==> src/rtl/mult_pkg.sv <==
// rtl/mult_pkg.sv - shared state type and iteration count for the sequential multiplier
package mult_pkg;

   // Controller states: waiting, iterating, result-valid pulse
   typedef enum logic [1:0] {
      IDLE = 2'd0,
      RUN  = 2'd1,
      DONE = 2'd2
   } mult_state_t;

   // One shift-add iteration per multiplier bit
   localparam int MULT_ITERS = 64;

endpackage

==> src/rtl/cla64.sv <==
// rtl/cla64.sv - 64-bit carry-lookahead adder built from 4-bit lookahead groups
module cla64 (
   input  logic [63:0] a,
   input  logic [63:0] b,
   input  logic        cIn,
   output logic [63:0] s,
   output logic        cOut,
   output logic        pg,
   output logic        gg
);

   logic [63:0] g;
   logic [63:0] p;
   logic [63:0] c;
   logic [15:0] grpG;
   logic [15:0] grpP;
   logic [16:0] grpC;
   logic        ggAcc;

   // Bit generate/propagate, per-group lookahead, group carry chain, then in-group carries
   always_comb begin
      g     = a & b;
      p     = a ^ b;
      c     = '0;
      grpG  = '0;
      grpP  = '0;
      grpC  = '0;
      ggAcc = 1'b0;
      grpC[0] = cIn;
      for (int i = 0; i < 16; i++) begin
         grpG[i] = g[4*i+3]
                 | (p[4*i+3] & g[4*i+2])
                 | (p[4*i+3] & p[4*i+2] & g[4*i+1])
                 | (p[4*i+3] & p[4*i+2] & p[4*i+1] & g[4*i]);
         grpP[i] = &p[4*i +: 4];
         grpC[i+1] = grpG[i] | (grpP[i] & grpC[i]);
         ggAcc = grpG[i] | (grpP[i] & ggAcc);
         c[4*i] = grpC[i];
         for (int j = 0; j < 3; j++) begin
            c[4*i+j+1] = g[4*i+j] | (p[4*i+j] & c[4*i+j]);
         end
      end
      s    = p ^ c;
      cOut = grpC[16];
      pg   = &grpP;
      gg   = ggAcc;
   end

endmodule

==> src/rtl/mult64_seq.sv <==
// rtl/mult64_seq.sv - iterative 64x64->128 shift-add multiplier (optional MULT_ZERO_SKIP_EN)
module mult64_seq
   import mult_pkg::*;
#(
   parameter int WIDTH = 64,
   parameter int CNT_W = 7
) (
   input  logic               clk,
   input  logic               reset,
   input  logic               start,
   input  logic [WIDTH-1:0]   multiplicand,
   input  logic [WIDTH-1:0]   multiplier,
   output logic               busy,
   output logic               done,
   output logic [2*WIDTH-1:0] product
);

   mult_state_t      state;
   logic [WIDTH-1:0] mcand;
   logic [WIDTH-1:0] acc;
   logic [WIDTH-1:0] mq;
   logic [CNT_W-1:0] count;

   logic [WIDTH-1:0] addB;
   logic [WIDTH-1:0] sum;
   logic             carry;
   logic             unusedPg;
   logic             unusedGg;

   // Addend is the multiplicand only when the current multiplier bit is set
   always_comb begin
      addB = mq[0] ? mcand : '0;
   end

   cla64 adder (
      .a    (acc),
      .b    (addB),
      .cIn  (1'b0),
      .s    (sum),
      .cOut (carry),
      .pg   (unusedPg),
      .gg   (unusedGg)
   );

   // The accumulator and the multiplier register form one 128-bit shift register
   assign product = {acc, mq};

   // Controller, counter and datapath registers with registered busy/done
   always_ff @(posedge clk or posedge reset) begin
      if (reset) begin
         state <= IDLE;
         busy  <= 1'b0;
         done  <= 1'b0;
         mcand <= '0;
         acc   <= '0;
         mq    <= '0;
         count <= '0;
      end else begin
         case (state)
            IDLE, DONE: begin
               if (start) begin
                  mcand <= multiplicand;
                  acc   <= '0;
                  mq    <= multiplier;
                  count <= '0;
`ifdef MULT_ZERO_SKIP_EN
                  if ((multiplicand == '0) || (multiplier == '0)) begin
                     // Product is known to be zero; present it without iterating
                     mq    <= '0;
                     state <= DONE;
                     busy  <= 1'b0;
                     done  <= 1'b1;
                  end else begin
                     state <= RUN;
                     busy  <= 1'b1;
                     done  <= 1'b0;
                  end
`else
                  state <= RUN;
                  busy  <= 1'b1;
                  done  <= 1'b0;
`endif
               end else begin
                  state <= IDLE;
                  busy  <= 1'b0;
                  done  <= 1'b0;
               end
            end
            RUN: begin
               // Carry-out becomes the top bit of the shifted accumulator
               {acc, mq} <= {carry, sum, mq[WIDTH-1:1]};
               count     <= count + CNT_W'(1);
               if (count == CNT_W'(MULT_ITERS - 1)) begin
                  state <= DONE;
                  busy  <= 1'b0;
                  done  <= 1'b1;
               end
            end
            default: begin
               state <= IDLE;
               busy  <= 1'b0;
               done  <= 1'b0;
            end
         endcase
      end
   end

endmodule
==> config.mk <==
export PLATFORM = ihp-sg13g2
export DESIGN_NAME = mult64_seq
export DESIGN_NICKNAME = d
export VERILOG_FILES = /design/src/rtl/mult_pkg.sv /design/src/rtl/cla64.sv /design/src/rtl/mult64_seq.sv
export SDC_FILE = /design/constraint.sdc
export NUM_CORES = 1
export LEC_CHECK = 0
export BUFFER_PORTS_ARGS = -buffer_cell sg13g2_buf_2
export CAP_MARGIN = 20
export CORE_MARGIN = 22
export CORE_UTILIZATION = 40
export DETAILED_ROUTE_END_ITERATION = 12
export PLACE_DENSITY = 0.72
export SLEW_MARGIN = 20
export SYNTH_ARGS = -nofsm -noshare
export SYNTH_HDL_FRONTEND = slang
export SYNTH_SLANG_ARGS = --single-unit
==> constraint.sdc <==
create_clock -name clk -period 5.7 [get_ports clk]
set_input_delay 0.285 -clock clk [delete_from_list [all_inputs] [get_ports clk]]
set_output_delay 0.285 -clock clk [all_outputs]
set_load 0.005 [all_outputs]
==> metrics.txt <==
PostCTS Resize Cnt 0; Net Switching between 2000 and 3000 uW; Layout Cells excl Fill 1858; first-pass GRT wire length 80800 um; CP Max Fanout 8; # nets final 1987; commonest non-fill, non-tap cells in the layout buf_2, nor2_1, dfrbpq_1; Max Freq 0.241 GHz; Final HPWL DP about 43000 um; Max VDD drop 5.20 mV; switching part of the total 33.4%; Tapcells 0; total setup buffers inserted after CTS 0; multi-input logic area 11400 sq um; Initial Utilization 40.2%; drt via density 6.17; Hold Startpoint multiplicand[58]; Die W 283 um; post-route setup TNS 0 ps; reg-to-reg startpoint mq[0]$_DFFE_PP0P_; worst r2r path cells 21; Clk Latency, worst-skew pair just over 300 ps; global route total overflow 0; clk buf depth 3; Comb pwr share 38.9%; core area 56900 sq um; most common cell after layout, fill and taps aside buf_2; power share of the clock group ~16%; number of global-route vias before repair 11.6k; net count after synthesis 1695; crit path cell chain buf_1 > buf_1 > buf_1 > buf_1 > buf_1 > nand2_1 > xnor2_1 > and3_1 > and2_1 > and4_1 > a221oi_1 > nand2_2 > a22oi_1 > nand2_1 > a221oi_1 > a22oi_1 > nor3_2 > or3_2 > nand4_1 > xnor2_1 > o21ai_1; Synth warnings 1; Post-Syn Area 22900 sq um; status completed; final worst slack 1560 ps; crit path DAT 4320 ps; power density cells 292 nW/um^2; clock buffer count from CTS 31; top post-synthesis cells by area dfrbpq_1, nor2_1, o21ai_1; Mapped Avg Cell Area 14.6 sq um; CP Launch Type register; critical path's largest stage delay 520 ps; Critical Path RT slightly below 6000 ps; # hold bufs at CTS 0; Placement Setup Slack ~1600 ps; initial antenna violation count 0; Antenna Nets Post-Route 0; largest net degree at the start of global routing 9; r2r endpoint acc[61]$_DFFE_PP0P_; DRC 0; share of layout cells above drive strength 1 16.4%; pins over their fanout limit 0; Flop pwr share 45.1%; Synth-to-Final Area Change 15.1%; Tmin final around 4100 ps; Max Slew Vio Count 0; reg2reg setup slack 1560 ps; Hold Path Class input pin to register; global placement routability congestion 0.610; post-DR wirelength/cell 28.7 um; Worst Hold End mcand[58]$_DFFE_PP0P_; Min Hold Slack 143 ps; Layout fillers 3421; Slowest-stage cell, CP a221oi_1; area share of the largest cell type after synthesis ~43%; CTS tree built; register area share after synthesis 43.1%; clk_skew approximately 11 ps; clk sink count 201; Final Hold Fails 0; FF+latch area 9850 sq um; CP most frequent cell buf_1; clk slew on worst S/H paths 30 ps; kind of critical path register to register; area of the die approximately 80000 sq um; Max Cap Viol 0; slew margin rel. 74.7%; Inst Count DP between 1.5k and 2k; DR vias between 10k and 15k; Hold Path Depth 3; IO buf count 260; root buf cell buf_8; post-synthesis cell type count 37; # H-tree levels 2; 1st-iter DRT viols 550; worst-margin pin slew 634 ps; Critical Path Sink Type register; RSZ-0062 raised after global routing false; Tot GR Track Use 8.45%; Post-synth top flop dfrbpq_1; routed wire length 53300 um; Pleak 2.06 uW; Die Y between 200 and 300 um; Rows 63; Tot Pwr 7690 uW; # setup viols final 0; cell taking the most area after synthesis dfrbpq_1; # IOs 261; Yosys reg bits 201; final period utilization ~73%; Antenna Cells 0; internal cell power 5120 uW; Mapped Cells ~1.6k; DR pass1 iterations 4
## power groups by stage
stage / Sequential (uW) / Combinational (uW) / Clock, uW
after floorplan: 3210 / 2410 / 0
after global placement: 3450 / 2900 / 0
after detailed placement: 3480 / 2980 / 0
after CTS: 3470 / 3000 / 1240
after global routing: 3550 / 3320 / 1290
final: 3470 / 2990 / 1230
## final cells by class
class / instances / area share [%]
multi-input combinational: 1172 / 43.3
sequential: 201 / 37.4
timing repair buffer: 399 / 12.8
clock buffer: 34 / 5.45
inverter: 51 / 1.07
clock inverter: 1 / 0.0207
## synthesized netlist by cell type (12+ instances only)
cell      count
or2_1        22
inv_1        49
mux2_1       56
a21o_1       22
buf_8        15
nand4_1      16
nand3_1      31
a221oi_1     21
o21ai_1     173
nand2_1     188
a21oi_1      64
xnor2_1      87
a22oi_1      35
nor2b_1      12
nor2_1      254
nor3_1       84
dfrbpq_1    201
xor2_1       31
and2_1       36
buf_1       110
buf_4        13
## stage by stage
stage	util (%)	instance area [sq um]
floorplan	-	22900
global placement	43.7	24900
detailed placement	43.7	24900
CTS	46.2	26300
global route	46.2	26300
finish	46.2	26300
## state kept, by name, summed over array words and instances (netlist names)
register  count
mq           64
mcand        64
count         7
state         1
done          1
acc          64
## kinds of logic after synthesis
| family | Yosys count | synth area share [%] |
|---|---|---|
| muxes | 57 | 4.53 |
| xor gates and xnor gates | 118 | 7.49 |
| DFF | 201 | 43.1 |
| buffers and inverters | 191 | 7.17 |
| and+or+nand+nor | 681 | 24.1 |
| AOI/OAI and AO/OA | 316 | 13.7 |
## layer usage
metal | global-route usage [%] | routed length [um] | share of wire, % | vias up
Metal5 | 0 | 4 | 0.0075 | -
Metal4 | 0.198 | 1410 | 2.6 | 2
Metal3 | 14.5 | 25500 | 48 | 246
Metal2 | 19.6 | 26400 | 49 | 5255
Metal1 | - | - | - | 5967
## worst max path at each step
| stage | start | end | slack [ps] | depth (start not counted) |
|---|---|---|---|---|
| 6_report | mq[0]$_DFFE_PP0P_ | acc[61]$_DFFE_PP0P_ | 1560 | 21 |
| 4_1_cts | mq[0]$_DFFE_PP0P_ | acc[61]$_DFFE_PP0P_ | 1550 | 21 |
| 3_3_place_gp | mq[0]$_DFFE_PP0P_ | acc[61]$_DFFE_PP0P_ | 1740 | 21 |
| 5_1_grt | mq[0]$_DFFE_PP0P_ | acc[61]$_DFFE_PP0P_ | 1110 | 21 |
| 3_5_place_dp | mq[0]$_DFFE_PP0P_ | acc[61]$_DFFE_PP0P_ | 1560 | 21 |
| 2_1_floorplan | reset | acc[0]$_DFFE_PP0P_ | 1800 | 1 |
## worst max-delay path: cells and delay by family, from the launching register on
kind,cells,cell delay (ps)
AOI/OAI and AO/OA,5,1410
buffers and inverters,5,810
xor gates and xnor gates,2,270
DFF,1,240
and+or+nand+nor,9,1280
No activity file was read; power rests on OpenSTA's default activity.
